<file path="src/rtl/ula_pkg.sv">
// Shared opcode constants, opcode validity check and sequencer FSM states
// for the 8-bit ALU front end.
package ula_pkg;

    localparam logic [3:0] OP_SOMA  = 4'b0000;
    localparam logic [3:0] OP_SUB   = 4'b0001;
    localparam logic [3:0] OP_MUL   = 4'b0010;
    localparam logic [3:0] OP_DIV   = 4'b0011;
    localparam logic [3:0] OP_RESTO = 4'b0100;
    localparam logic [3:0] OP_AND   = 4'b0110;
    localparam logic [3:0] OP_OR    = 4'b0111;
    localparam logic [3:0] OP_XOR   = 4'b1000;
    localparam logic [3:0] OP_NAND  = 4'b1001;
    localparam logic [3:0] OP_NOR   = 4'b1010;
    localparam logic [3:0] OP_NOT   = 4'b1011;

    typedef enum logic [1:0] {
        OCIOSO,
        EXECUTA,
        SAIDA
    } estado_t;

    // 0101 and 1100..1111 have no ALU operation behind them.
    function automatic logic op_invalido(input logic [3:0] sel);
        return (sel == 4'b0101) || (sel >= 4'b1100);
    endfunction

endpackage

</file>
<file path="src/rtl/ula_fifo.sv">
// Circular-buffer FIFO with occupancy count; no bypass, so a push into an
// empty FIFO is visible at the head only from the next cycle.
module ula_fifo #(
    parameter int LARGURA      = 20,
    parameter int PROFUNDIDADE = 4
) (
    input  logic               clk,
    input  logic               reset,
    input  logic               push,
    input  logic               pop,
    input  logic [LARGURA-1:0] dados_entrada,
    output logic [LARGURA-1:0] dados_saida,
    output logic               cheia,
    output logic               vazia
);

    localparam int PW = $clog2(PROFUNDIDADE);

    logic [LARGURA-1:0] mem [PROFUNDIDADE];
    logic [PW-1:0]      ptr_escrita;
    logic [PW-1:0]      ptr_leitura;
    logic [PW:0]        contagem;
    logic               push_ok;
    logic               pop_ok;

    assign push_ok     = push && !cheia;
    assign pop_ok      = pop && !vazia;
    assign cheia       = (contagem == (PW+1)'(PROFUNDIDADE));
    assign vazia       = (contagem == '0);
    assign dados_saida = mem[ptr_leitura];

    // Depth is a power of two, so pointers wrap by plain overflow.
    always_ff @(posedge clk) begin
        if (reset) begin
            ptr_escrita <= '0;
            ptr_leitura <= '0;
            contagem    <= '0;
        end else begin
            if (push_ok)
                ptr_escrita <= ptr_escrita + 1'b1;
            if (pop_ok)
                ptr_leitura <= ptr_leitura + 1'b1;
            case ({push_ok, pop_ok})
                2'b10:   contagem <= contagem + 1'b1;
                2'b01:   contagem <= contagem - 1'b1;
                default: contagem <= contagem;
            endcase
        end
    end

    always_ff @(posedge clk) begin
        if (push_ok)
            mem[ptr_escrita] <= dados_entrada;
    end

endmodule

</file>
<file path="src/rtl/ula_sequenciador.sv">
// Buffers ALU operations, issues them one at a time and holds each result
// under a valid/ready handshake. Optional accumulator: ULA_SEQ_ACUMULADOR_EN.
module ula_sequenciador
    import ula_pkg::*;
#(
    parameter int PROFUNDIDADE = 4
) (
    input  logic        Clk,
    input  logic        Reset,
    input  logic        Entrada_Valida,
    output logic        Entrada_Pronta,
    input  logic [7:0]  Op_A,
    input  logic [7:0]  Op_B,
    input  logic [3:0]  Op_Sel,
    input  logic        Op_Acc,
    output logic [7:0]  ULA_A,
    output logic [7:0]  ULA_B,
    output logic [3:0]  ULA_Sel,
    input  logic [15:0] ULA_Resultado,
    input  logic        ULA_Maior,
    input  logic        ULA_Menor,
    input  logic        ULA_Igual,
    output logic        Saida_Valida,
    input  logic        Saida_Pronta,
    output logic [15:0] Saida_Resultado,
    output logic        Saida_Maior,
    output logic        Saida_Menor,
    output logic        Saida_Igual,
    output logic        Saida_Erro
);

`ifdef ULA_SEQ_ACUMULADOR_EN
    localparam int LARGURA = 21;
`else
    localparam int LARGURA = 20;
`endif

    estado_t            estado;
    logic [LARGURA-1:0] entrada_fifo;
    logic [LARGURA-1:0] saida_fifo;
    logic               cheia;
    logic               vazia;
    logic               push;
    logic               pop;
    logic               transfere;
    logic               erro_atual;
    logic [7:0]         a_proximo;

    assign Entrada_Pronta = !cheia;
    assign push           = Entrada_Valida && !cheia;
    assign transfere      = Saida_Valida && Saida_Pronta;
    assign pop            = !vazia && ((estado == OCIOSO) || (estado == SAIDA && transfere));
    assign erro_atual     = op_invalido(ULA_Sel) ||
                            (((ULA_Sel == OP_DIV) || (ULA_Sel == OP_RESTO)) && (ULA_B == 8'h00));

`ifdef ULA_SEQ_ACUMULADOR_EN
    logic [7:0] acumulador;
    logic [7:0] acc_atual;

    assign entrada_fifo = {Op_Acc, Op_Sel, Op_B, Op_A};
    // A pop coinciding with an output transfer must see the value being loaded.
    assign acc_atual    = (transfere && !Saida_Erro) ? Saida_Resultado[7:0] : acumulador;
    assign a_proximo    = saida_fifo[20] ? acc_atual : saida_fifo[7:0];

    always_ff @(posedge Clk) begin
        if (Reset)
            acumulador <= 8'h00;
        else if (transfere && !Saida_Erro)
            acumulador <= Saida_Resultado[7:0];
    end
`else
    logic unused_acc;

    assign unused_acc   = Op_Acc;
    assign entrada_fifo = {Op_Sel, Op_B, Op_A};
    assign a_proximo    = saida_fifo[7:0];
`endif

    ula_fifo #(
        .LARGURA      (LARGURA),
        .PROFUNDIDADE (PROFUNDIDADE)
    ) u_fifo (
        .clk           (Clk),
        .reset         (Reset),
        .push          (push),
        .pop           (pop),
        .dados_entrada (entrada_fifo),
        .dados_saida   (saida_fifo),
        .cheia         (cheia),
        .vazia         (vazia)
    );

    always_ff @(posedge Clk) begin
        if (Reset) begin
            estado          <= OCIOSO;
            ULA_A           <= 8'h00;
            ULA_B           <= 8'h00;
            ULA_Sel         <= 4'h0;
            Saida_Valida    <= 1'b0;
            Saida_Resultado <= 16'h0000;
            Saida_Maior     <= 1'b0;
            Saida_Menor     <= 1'b0;
            Saida_Igual     <= 1'b0;
            Saida_Erro      <= 1'b0;
        end else begin
            if (pop) begin
                ULA_A   <= a_proximo;
                ULA_B   <= saida_fifo[15:8];
                ULA_Sel <= saida_fifo[19:16];
            end
            case (estado)
                OCIOSO: begin
                    if (!vazia)
                        estado <= EXECUTA;
                end
                EXECUTA: begin
                    Saida_Resultado <= erro_atual ? 16'h0000 : ULA_Resultado;
                    Saida_Maior     <= ULA_Maior;
                    Saida_Menor     <= ULA_Menor;
                    Saida_Igual     <= ULA_Igual;
                    Saida_Erro      <= erro_atual;
                    Saida_Valida    <= 1'b1;
                    estado          <= SAIDA;
                end
                SAIDA: begin
                    if (transfere) begin
                        Saida_Valida <= 1'b0;
                        estado       <= vazia ? OCIOSO : EXECUTA;
                    end
                end
                default: estado <= OCIOSO;
            endcase
        end
    end

endmodule

</file>
<file path="config.mk">
export PLATFORM = ihp-sg13g2
export DESIGN_NAME = ula_sequenciador
export DESIGN_NICKNAME = d
export VERILOG_FILES = /design/src/rtl/ula_pkg.sv /design/src/rtl/ula_fifo.sv /design/src/rtl/ula_sequenciador.sv
export SDC_FILE = /design/constraint.sdc
export NUM_CORES = 1
export LEC_CHECK = 0
export ABC_AREA = 0
export ABC_CLOCK_PERIOD_IN_PS = 2160
export BUFFER_PORTS_ARGS = -buffer_cell sg13g2_buf_2
export CAP_MARGIN = 20
export CORE_ASPECT_RATIO = 0.8
export CORE_MARGIN = 25
export CORE_UTILIZATION = 48
export DETAILED_ROUTE_END_ITERATION = 12
export GPL_TIMING_DRIVEN = 0
export PLACE_DENSITY_LB_ADDON = 0.1
export SLEW_MARGIN = 40
export SYNTH_ARGS = -nofsm -noshare
export SYNTH_HDL_FRONTEND = slang
export SYNTH_SLANG_ARGS = --single-unit
</file>
<file path="constraint.sdc">
create_clock -name Clk -period 2.16 [get_ports Clk]
set_clock_uncertainty 0.1 [all_clocks]
set_input_delay 0.108 -clock Clk [delete_from_list [all_inputs] [get_ports Clk]]
set_output_delay 0.108 -clock Clk [all_outputs]
set_load 0.02 [all_outputs]
</file>
==> results of run 1 <==
## cells in the mapped netlist, types with 9 or more instances
cell      instances
dfrbpq_1        130
o21ai_1           9
nor2_1            9
nand2_1          55
buf_1            12
buf_2             9
and2_1           16
mux2_1           81
a21oi_1          29
a21o_1           17
mux4_1           20
## state kept, by name (all words and copies together), names as in the netlist, 3 cells and up
signal	count
ULA_A	8
ULA_Sel	4
u_fifo.mem	80
Saida_Resultado	16
ULA_B	8
u_fifo.contagem	3
## layer usage
layer / part of all wire, % / vias up / track usage [%]
Metal1: - / 2184 / -
Metal2: 55 / 1834 / 18.0
Metal3: 44 / 39 / 11.6
Metal4: 0.75 / 0 / 0.0888
Metal5: 0 / - / 0
## cell families (layout without fill, tap and decap cells)
group                     after synthesis  in the layout  synth area share (%)
DFF                                   130            130                  59.9
and+or+nand+nor                       104            104                  8.20
muxes                                 101            101                  21.0
AOI/OAI and AO/OA                      57             57                  5.51
buffers and inverters                  38            237                  4.71
xor gates and xnor gates                5              5                 0.682
other                                   1            130                0.0682
## layout by cell type (no fill, tap or decap), types with 3 or more instances in the layout
| cell type | netlist | layout |
|---|---|---|
| mux4_1 | 20 | 20 |
| buf_2 | 9 | 91 |
| xnor2_1 | 3 | 3 |
| o21ai_1 | 9 | 9 |
| and2_1 | 16 | 16 |
| mux2_1 | 81 | 81 |
| buf_1 | 12 | 36 |
| nor2_1 | 9 | 9 |
| dlygate4sd3_1 | 0 | 42 |
| buf_16 | 3 | 19 |
| nand3_1 | 4 | 4 |
| tiehi | 1 | 130 |
| buf_8 | 6 | 39 |
| a21o_1 | 17 | 17 |
| dfrbpq_1 | 130 | 130 |
| nand2_1 | 55 | 55 |
| nor3_2 | 3 | 3 |
| inv_1 | 6 | 8 |
| nor3_1 | 3 | 3 |
| a21oi_1 | 29 | 29 |
## worst max-delay path, stage by stage (launching register included)
cell and delay (ns):
dfrbpq_1 0.21, buf_16 0.09, nand2b_2 0.08, nand2b_2 0.09, nand3_1 0.17, nor2_2 0.16
buf_8 0.12, buf_1 0.27, mux2_1 0.23
## worst max-delay path by stage
stage / start / endpoint / slack [ns] / cells past startpoint
detailed placement: u_fifo.contagem[0] / u_fifo.mem[0][10] / 0.51 / 8
finish: u_fifo.contagem[0] / u_fifo.mem[1][9] / 0.52 / 8
global route: u_fifo.contagem[0] / u_fifo.mem[1][16] / 0.40 / 8
global placement: u_fifo.ptr_leitura[0] / ULA_B[2] / 0.84 / 5
CTS: u_fifo.contagem[0] / u_fifo.mem[0][10] / 0.50 / 8
floorplan: u_fifo.contagem[0] / u_fifo.mem[3][0] / 0.89 / 8
## power groups by stage
stage / logic [mW] / registers (mW) / clock network, mW
after floorplan: 0.675 / 4.20 / 0
after global placement: 0.908 / 4.21 / 0
after detailed placement: 0.959 / 4.24 / 0
after CTS: 1.01 / 4.22 / 3.10
after global routing: 1.10 / 4.26 / 3.23
final: 1.00 / 4.21 / 3.07
## layout make-up
| class | count | area (um^2) | area share, % |
|---|---|---|---|
| timing repair buffer | 148 | 1600 | 10.9 |
| inverter | 7 | 39.9 | 0.272 |
| sequential | 130 | 6370 | 43.3 |
| multi-input combinational | 267 | 3760 | 25.6 |
| clock buffer | 49 | 1500 | 10.2 |
| buffer | 31 | 461 | 3.14 |
| tie | 130 | 943 | 6.42 |
| clock inverter | 2 | 10.9 | 0.0741 |
## through the flow
| step | area [um^2] | setup WS [ns] |
|---|---|---|
| floorplan | 11600 | 0.892 |
| global placement | 12300 | 0.838 |
| detailed placement | 12500 | 0.513 |
| CTS | 14700 | 0.504 |
| global route | 14700 | 0.399 |
| finish | 14700 | 0.522 |
==> summary.md, run 1 <==
| Metric | Value |
|---|---|
| Outcome | `finished, violations left` |
| Failing checks | `fanout limit` |
| Pleak | `539 nW` |
| Hold Crit Class | `flip-flop to flip-flop` |
| Initial Util | `50.0%` |
| First-pass GRT wire length | `32600 um` |
| Worst R2R End | `u_fifo.mem[1][9]` |
| CTS Buf Count | `49` |
| Tap cells | `0` |
| Hold buffer count at cts | `42` |
| Wire length on Metal4 | `158 um` |
| Comb pwr share | `12.1%` |
| Die Wd | `216 um` |
| Vias | `4057` |
| Hold-critical path depth | `2` |
| PwrDens | `564 nW/um^2` |
| Dpl cells | `671` |
| CP Class | `flip-flop to flip-flop` |
| Site Rows | `34` |
| Post-Route Setup TNS | `0 ns` |
| Pins Over Slew Limit | `0` |
| Worst setup SP type | `flip-flop` |
| Post-detailed-route via-to-cell ratio | `5.31` |
| Core ar. | `21300 um^2` |
| Final core area utilization | `69.0%` |
| Vias in the first global route | `4557` |
| R2r worst-path depth | `8` |
| Cells after Synth | `436` |
| Element type at the critical path end | `flip-flop` |
| Sw Pwr | `1.47 mW` |
| Cell taking the most area after synthesis | `dfrbpq_1` |
| Max_cap viols | `0` |
| Synth cell types | `32` |
| Max IR drop VDD | `0.0106 V` |
| Sequential share of power | `50.8%` |
| Nets | `808` |
| Min-delay src | `ULA_A[4]` |
| Setup violations, final | `0` |
| Share of cells above drive strength 1 | `20.8%` |
| I/O Pins | `86` |
| Measured slew at the worst slew-check pin | `0.465 ns` |
| Clock slew at reported path FFs | `0.02 ns` |
| # H-tree levels | `5` |
| Slew headroom | `81.5%` |
| Final wirelength | `21000 um` |
| CTS tree | `built` |
| Metal2 WL | `11700 um` |
| DR pass1 iterations | `4` |
| Syn-to-layout area delta | `38.1%` |
| Synth area leaders | `dfrbpq_1, mux2_1, mux4_1` |
| Die area | `39600 um^2` |
| Port Buffers | `82` |
| CTS sink count | `130` |
| Mean Syn Cell Area | `24.4 um^2` |
| R2R Setup Slk | `0.52 ns` |
| Worst r2r src | `u_fifo.contagem[0]` |
| Ant. Diodes | `0` |
| Most used DFF post-synth | `dfrbpq_1` |
| Period utilization | `75.8%` |
| Global placer's final weighted congestion | `0.516` |
| Clock Power Share | `37.0%` |
| WHS | `0.194 ns` |
| Post-CTS Resized | `0` |
| Pins over their fanout limit | `1` |
| Post-DRT Antenna Nets | `0` |
| Post-synthesis sequential area ratio | `59.9%` |
| Clk Latency, worst-skew pair | `0.37 ns` |
| Critical Path AT | `1.78 ns` |
| Fin. Hold Viols | `0` |
| DRT iter0 DRCs | `180` |
| Switch share | `17.8%` |
| Final cell count without fillers | `764` |
| Initial antenna violation count | `0` |
| Post-synth top area share | `59.9%` |
| WL/cell | `27.5 um` |
| Achievable Freq | `610 MHz` |
| Hold-critical path endpoint | `ULA_A[4]` |
| Chip height | `183 um` |
| Largest net degree at the start of global routing | `17` |
| Number of synthesis warnings | `1` |
| GRT Total Usage | `7.24%` |
| Grt ovf | `0` |
| Worst Path Max Fanout | `8` |
| RSZ-0062 raised after global routing | `no` |
| Min Clock Period, post-route | `1.64 ns` |
| Int Pwr | `6.81 mW` |
| Overall power | `8.28 mW` |
| Fillcell total | `937` |
| Maximum clock path buffer count | `3` |
| Dpl hpwl | `15900 um` |
| Worst Path Required | `2.30 ns` |
| Clock Tree Root | `buf_8` |
| Metal3 wire length | `9190 um` |
| DRC Markers | `0` |
| #FFs+latches synth | `130` |
| Post-CTS setup buffers | `0` |
| Area of the mapped netlist | `10600 um^2` |
No activity file was read; power rests on OpenSTA's default activity.
==> run 2, diff against run 1 <==
- ABC_CLOCK_PERIOD_IN_PS: 2160 -> 1400
- clock period: 2.16 -> 1.4 ns (I/O delays scaled with it)
==> run 2 against run 1 <==
- the flow still finishes with violations (fanout limit)
- sequential share of layout area down 0.62 points
- global-route usage about the same
- clock power up 54%
- largest power group unchanged
- critical path type unchanged
- maximum frequency up 22%
==> summary.md, run 2 (same netlist as run 1, synthesis figures left out) <==
| Metric | Value |
|---|---|
| Global placer's final weighted congestion | `0.516` |
| Worst r2r src | `u_fifo.contagem[0]` |
| CP Class | `flip-flop to flip-flop` |
| Wire length on Metal4 | `372 um` |
| Die area | `39600 um^2` |
| Metal4 GRT Util | `0.0888%` |
| Reg with most FFs | `u_fifo.mem` |
| Chip height | `183 um` |
| DR pass1 iterations | `4` |
| R2r worst-path depth | `8` |
| I/O Pins | `86` |
| Die Wd | `216 um` |
| Post-place setup slack | `-0.247 ns` |
| Worst Path Required | `1.54 ns` |
| Pleak | `531 nW` |
| Metal2 WL | `11600 um` |
| Metal3 wire length | `9290 um` |
| Dpl hpwl | `15900 um` |
| Commonest non-fill, non-tap cell in the layout | `tiehi` |
| Worst Path Max Fanout | `8` |
| Largest net degree at the start of global routing | `17` |
| Setup violations, final | `0` |
| Element type at the critical path end | `flip-flop` |
| Metal3 track utilization from global routing | `11.6%` |
| Fillcell total | `922` |
| Critical Path AT | `1.48 ns` |
| Failing checks | `fanout limit` |
| Min Clock Period, post-route | `1.35 ns` |
| Slew headroom | `86.3%` |
| Hold Crit Class | `input pin to flip-flop` |
| WL/cell | `27.4 um` |
| First-pass GRT wire length | `32700 um` |
| Vias | `4154` |
| Pins Over Slew Limit | `0` |
| Grt Metal2 use | `18.1%` |
| Syn-to-layout area delta | `40.2%` |
| Max_cap viols | `0` |
| Maximum clock path buffer count | `3` |
| Initial Util | `50.0%` |
| Outcome | `finished, violations left` |
| Vias in the first global route | `4585` |
| DRC Markers | `0` |
| Pins over their fanout limit | `1` |
| Grt ovf | `0` |
| # H-tree levels | `5` |
| Post-detailed-route via-to-cell ratio | `5.34` |
| R2R Setup Slk | `0.05 ns` |
| Final core area utilization | `70.1%` |
| Clock slew at reported path FFs | `0.02 ns` |
| Nets | `822` |
| Port Buffers | `82` |
| Most frequent cells in the layout | `tiehi, dfrbpq_1, buf_2` |
| Core ar. | `21300 um^2` |
| Min-delay src | `ULA_Resultado[0]` |
| Max reg flops | `80` |
| CTS sink count | `130` |
| Ant. Diodes | `0` |
| Measured slew at the worst slew-check pin | `0.343 ns` |
| Hold-critical path endpoint | `Saida_Resultado[0]` |
| Achievable Freq | `743 MHz` |
| Design Area, Final | `14900 um^2` |
| Max IR drop VDD | `0.0165 V` |
| CTS Buf Count | `49` |
| Worst R2R End | `u_fifo.mem[3][17]` |
| GR peak layer | `Metal2` |
| Site Rows | `34` |
| GRT Total Usage | `7.26%` |
| Initial antenna violation count | `0` |
| Fin. Hold Viols | `0` |
| Worst Slack Setup Final | `0.0544 ns` |
| DRT iter0 DRCs | `169` |
| Clock Tree Root | `buf_8` |
| Post-DRT Antenna Nets | `0` |
| Clk Latency, worst-skew pair | `0.37 ns` |
| Worst setup SP type | `flip-flop` |
| CTS tree | `built` |
| Hold-critical path depth | `3` |
| Tap cells | `0` |
| Share of cells above drive strength 1 | `23.3%` |
| Final wirelength | `21300 um` |
| Area post-placement | `12500 um^2` |
| PwrDens | `860 nW/um^2` |
| Largest registers | `u_fifo.mem: 80 flops, Saida_Resultado: 16 flops` |
| Period utilization | `96.1%` |
[run 2: report_power, final]
part	total, mW	switching [mW]	internal (mW)
clock	4.73	1.35	3.38
sequential	6.51	0.317	6.19
combinational	1.57	0.618	0.957
[run 2: repair_timing]
action / 4_1_cts / 5_1_grt
setup buffers: 11 / 6
resized for setup: 26 / 9
endpoints found under the setup margin: 89 / 74
hold buffers: 42 / 0
pin swaps: 3 / 3
gates cloned: 0 / 0
hold endpoints to repair: 104 / 0
[run 2: critical path, stage by stage (launching register included)]
cell,delay (ns)
dfrbpq_2,0.21
nand2b_2,0.12
nand2b_2,0.14
nand3_1,0.08
or2_1,0.09
buf_4,0.11
buf_16,0.08
buf_4,0.13
mux2_1,0.19
[run 2: stage by stage]
stage               TNS, ns  power (mW)  std cells  hold WS [ns]
finish                    0        12.8        778         0.162
global route        -0.0625        13.3        778         0.127
CTS                       0        12.9        775         0.132
detailed placement   -15.69        8.02        671         0.147
global placement          0        7.90        647         0.144
floorplan                 0        7.52        565        0.0758
[run 2: cell type report]
class / count / area [um^2] / share of cell area [%]
tie cells: 130 / 943 / 6.33
inverters: 7 / 39.9 / 0.268
multi-input cells: 267 / 3780 / 25.3
repair buffers: 164 / 1850 / 12.4
flip-flops and latches: 130 / 6370 / 42.7
plain buffers: 29 / 412 / 2.76
clock inverters: 2 / 10.9 / 0.0730
clock buffers: 49 / 1500 / 10.1
[run 2: metal layers]
layer	part of all wire [%]	vias to the layer above
Metal1	-	2211
Metal2	55	1891
Metal3	44	52
Metal4	1.7	0
Metal5	0	-
[run 2: worst max path at each step]
stage	start	endpoint	slack, ns	cells after the start
2_1_floorplan	u_fifo.contagem[0]	u_fifo.mem[3][0]	0.13	8
3_3_place_gp	u_fifo.ptr_leitura[0]	ULA_B[2]	0.08	5
3_5_place_dp	u_fifo.contagem[0]	u_fifo.mem[0][10]	-0.25	8
4_1_cts	u_fifo.contagem[0]	u_fifo.mem[3][17]	0.002	9
5_1_grt	u_fifo.contagem[0]	u_fifo.mem[3][17]	-0.01	8
6_report	u_fifo.contagem[0]	u_fifo.mem[3][17]	0.05	8
==> run 3, diff against run 2 <==
- ABC_AREA: 0 -> 1
==> run 3 against run 2 <==
- combinational power grew to 2.7 times the previous value
- the run still ends with fanout limit unresolved
- non-clock buffer count grew 28
- critical endpoint is now u_fifo.mem[0][18]
- first-iteration DRC count grew 69%
- clock power grew 0.8%
==> summary.md, run 3 <==
| Metric | Value |
|---|---|
| Outcome | `finished, violations left` |
| Failing checks | `fanout limit` |
| Max reg flops | `80` |
| Most instantiated cells after synthesis | `o21ai_1, dfrbpq_1, nand2_1` |
| Metal3 wire length | `12400 um` |
| CTS tree | `built` |
| Final cell count without fillers | `1023` |
| Period utilization | `96.8%` |
| Area of the mapped netlist | `10900 um^2` |
| WHS | `0.119 ns` |
| Tap cells | `0` |
| Fin. Hold Viols | `0` |
| # H-tree levels | `5` |
| Site Rows | `35` |
| Int Pwr | `12.1 mW` |
| Die Wd | `219 um` |
| Die area | `40400 um^2` |
| Setup violations, final | `0` |
| Core ar. | `22200 um^2` |
| Pins over their fanout limit | `1` |
| Largest net degree at the start of global routing | `17` |
| Wire length on Metal4 | `392 um` |
| Number of synthesis warnings | `1` |
| Element type at the critical path end | `flip-flop` |
| Clock Power Share | `28.7%` |
| Final wirelength | `26900 um` |
| Cell taking the most area after synthesis | `dfrbpq_1` |
| Vias in the first global route | `5762` |
| PwrDens | `1090 nW/um^2` |
| Commonest non-fill, non-tap cell in the layout | `o21ai_1` |
| Overall power | `16.6 mW` |
| Clk Latency, worst-skew pair | `0.36 ns` |
| Clock Tree Root | `buf_8` |
| DRC Markers | `0` |
| CP Class | `flip-flop to flip-flop` |
| Comb pwr share | `25.1%` |
| #FFs+latches synth | `130` |
| Worst Path Required | `1.52 ns` |
| Synth area leaders | `dfrbpq_1, o21ai_1, nand2_1` |
| Post-detailed-route via-to-cell ratio | `5.34` |
| I/O Pins | `86` |
| DR pass1 iterations | `4` |
| Ant. Diodes | `0` |
| CTS sink count | `130` |
| Critical Path AT | `1.48 ns` |
| Hold Crit Class | `input pin to flip-flop` |
| Dpl cells | `923` |
| Most used DFF post-synth | `dfrbpq_1` |
| First-pass GRT wire length | `40400 um` |
| Dpl hpwl | `20300 um` |
| Cells after Synth | `667` |
| Metal2 WL | `14100 um` |
| Maximum clock path buffer count | `3` |
| Most frequent cells in the layout | `o21ai_1, dfrbpq_1, tiehi` |
| Switch share | `27.0%` |
| Global placer's final weighted congestion | `0.508` |
| Post-Route Setup TNS | `0 ns` |
| Chip height | `185 um` |
| Pins Over Slew Limit | `0` |
| Worst Path Max Fanout | `8` |
| Largest registers | `u_fifo.mem: 80 flops, Saida_Resultado: 16 flops` |
| Count leader, synth | `o21ai_1` |
| Post-DRT Antenna Nets | `0` |
| Pleak | `540 nW` |
| Sw Pwr | `4.49 mW` |
| DRT iter0 DRCs | `286` |
| Post-synthesis sequential area ratio | `58.3%` |
| Initial Util | `49.1%` |
| Nets | `1067` |
| Sequential share of power | `46.2%` |
| Slew headroom | `90.3%` |
| Achievable Freq | `738 MHz` |
| Measured slew at the worst slew-check pin | `0.243 ns` |
| Min Clock Period, post-route | `1.35 ns` |
| WL/cell | `26.3 um` |
| Share of cells above drive strength 1 | `21.1%` |
| Initial antenna violation count | `0` |
| Reg with most FFs | `u_fifo.mem` |
| CTS Buf Count | `49` |
| Max IR drop VDD | `0.0224 V` |
| Vias | `5458` |
| Max_cap viols | `0` |
| Synth cell types | `22` |
| GRT Total Usage | `8.86%` |
| Mean Syn Cell Area | `16.4 um^2` |
| Post-synth top area share | `58.3%` |
| Clock slew at reported path FFs | `0.02 ns` |
| Syn-to-layout area delta | `40.4%` |
| Grt ovf | `0` |
| Port Buffers | `83` |
| Worst setup SP type | `flip-flop` |
run 3: cell types whose count changed after synthesis, sizes merged, moves of 20 or more:
cell   previous run  this run
nand2            55       107
inv               7        74
o21ai             9       169
mux2             81         0
mux4             20         0
nor2             11        43
a21oi            29        54
run 3: cell families after synthesis:
family          count (synthesis)  synth area share [%]
simple gates                  182                  13.1
buf+inv                       119                  8.74
other cells                     1                0.0665
flops                         130                  58.3
xor+xnor                        1                 0.133
compound gates                234                  19.6
run 3: worst paths after layout:
path	start	end	slack (ns)	cells after the start
worst min-delay path	Saida_Pronta	Saida_Valida	0.12	3
worst max-delay path	u_fifo.contagem[0]	u_fifo.mem[0][18]	0.05	9
worst min register to register	ULA_A[6]	ULA_A[6]	0.18	2
worst max register to register	u_fifo.contagem[0]	u_fifo.mem[0][18]	0.05	9
run 3: power groups by stage:
stage / Combinational, mW / Clock, mW / Sequential [mW]
floorplan: 2.25 / 0 / 7.75
global placement: 3.50 / 0 / 7.65
detailed placement: 3.85 / 0 / 7.70
CTS: 4.00 / 4.79 / 7.67
global route: 4.61 / 4.98 / 7.79
finish: 4.18 / 4.77 / 7.69
run 3: critical path, stage by stage (launching register included):
cell      delay (ns)
dfrbpq_1        0.21
nor2_2          0.07
nand2_2         0.05
nand2_2         0.10
inv_2           0.08
nand3_1         0.09
buf_2           0.13
buf_4           0.10
buf_2           0.15
o21ai_1         0.12
run 3: metal layers:
| metal | track usage, % | share of wire, % |
|---|---|---|
| Metal5 | 0 | 0 |
| Metal2 | 20.9 | 52 |
| Metal3 | 15.0 | 46 |
| Metal4 | 0.177 | 1.5 |
run 3: per-stage QoR:
step	util, %	cell area (um^2)	setup WS, ns
6_report	69.0	15300	0.0451
2_1_floorplan	-	11900	0.347
3_3_place_gp	56.7	12600	0.177
3_5_place_dp	58.2	12900	-0.112
4_1_cts	68.3	15200	0.00398
5_1_grt	69.0	15300	-0.0231
run 3: timing repair:
action / in CTS / in global routing
endpoints found under the hold margin: 108 / 0
pin swaps: 2 / 6
hold buffers: 42 / 0
setup buffers: 1 / 6
gates resized for setup: 14 / 30
setup endpoints to repair: 46 / 86
run 3: final cells by class:
type	count	area [um^2]
fillers	1092	6890
flip-flops and latches	130	6370
multi-input cells	417	3590
repair buffers	176	1950
clock buffers	49	1500
tie cells	130	943
plain buffers	45	557
inverters	74	412
clock inverters	2	10.9
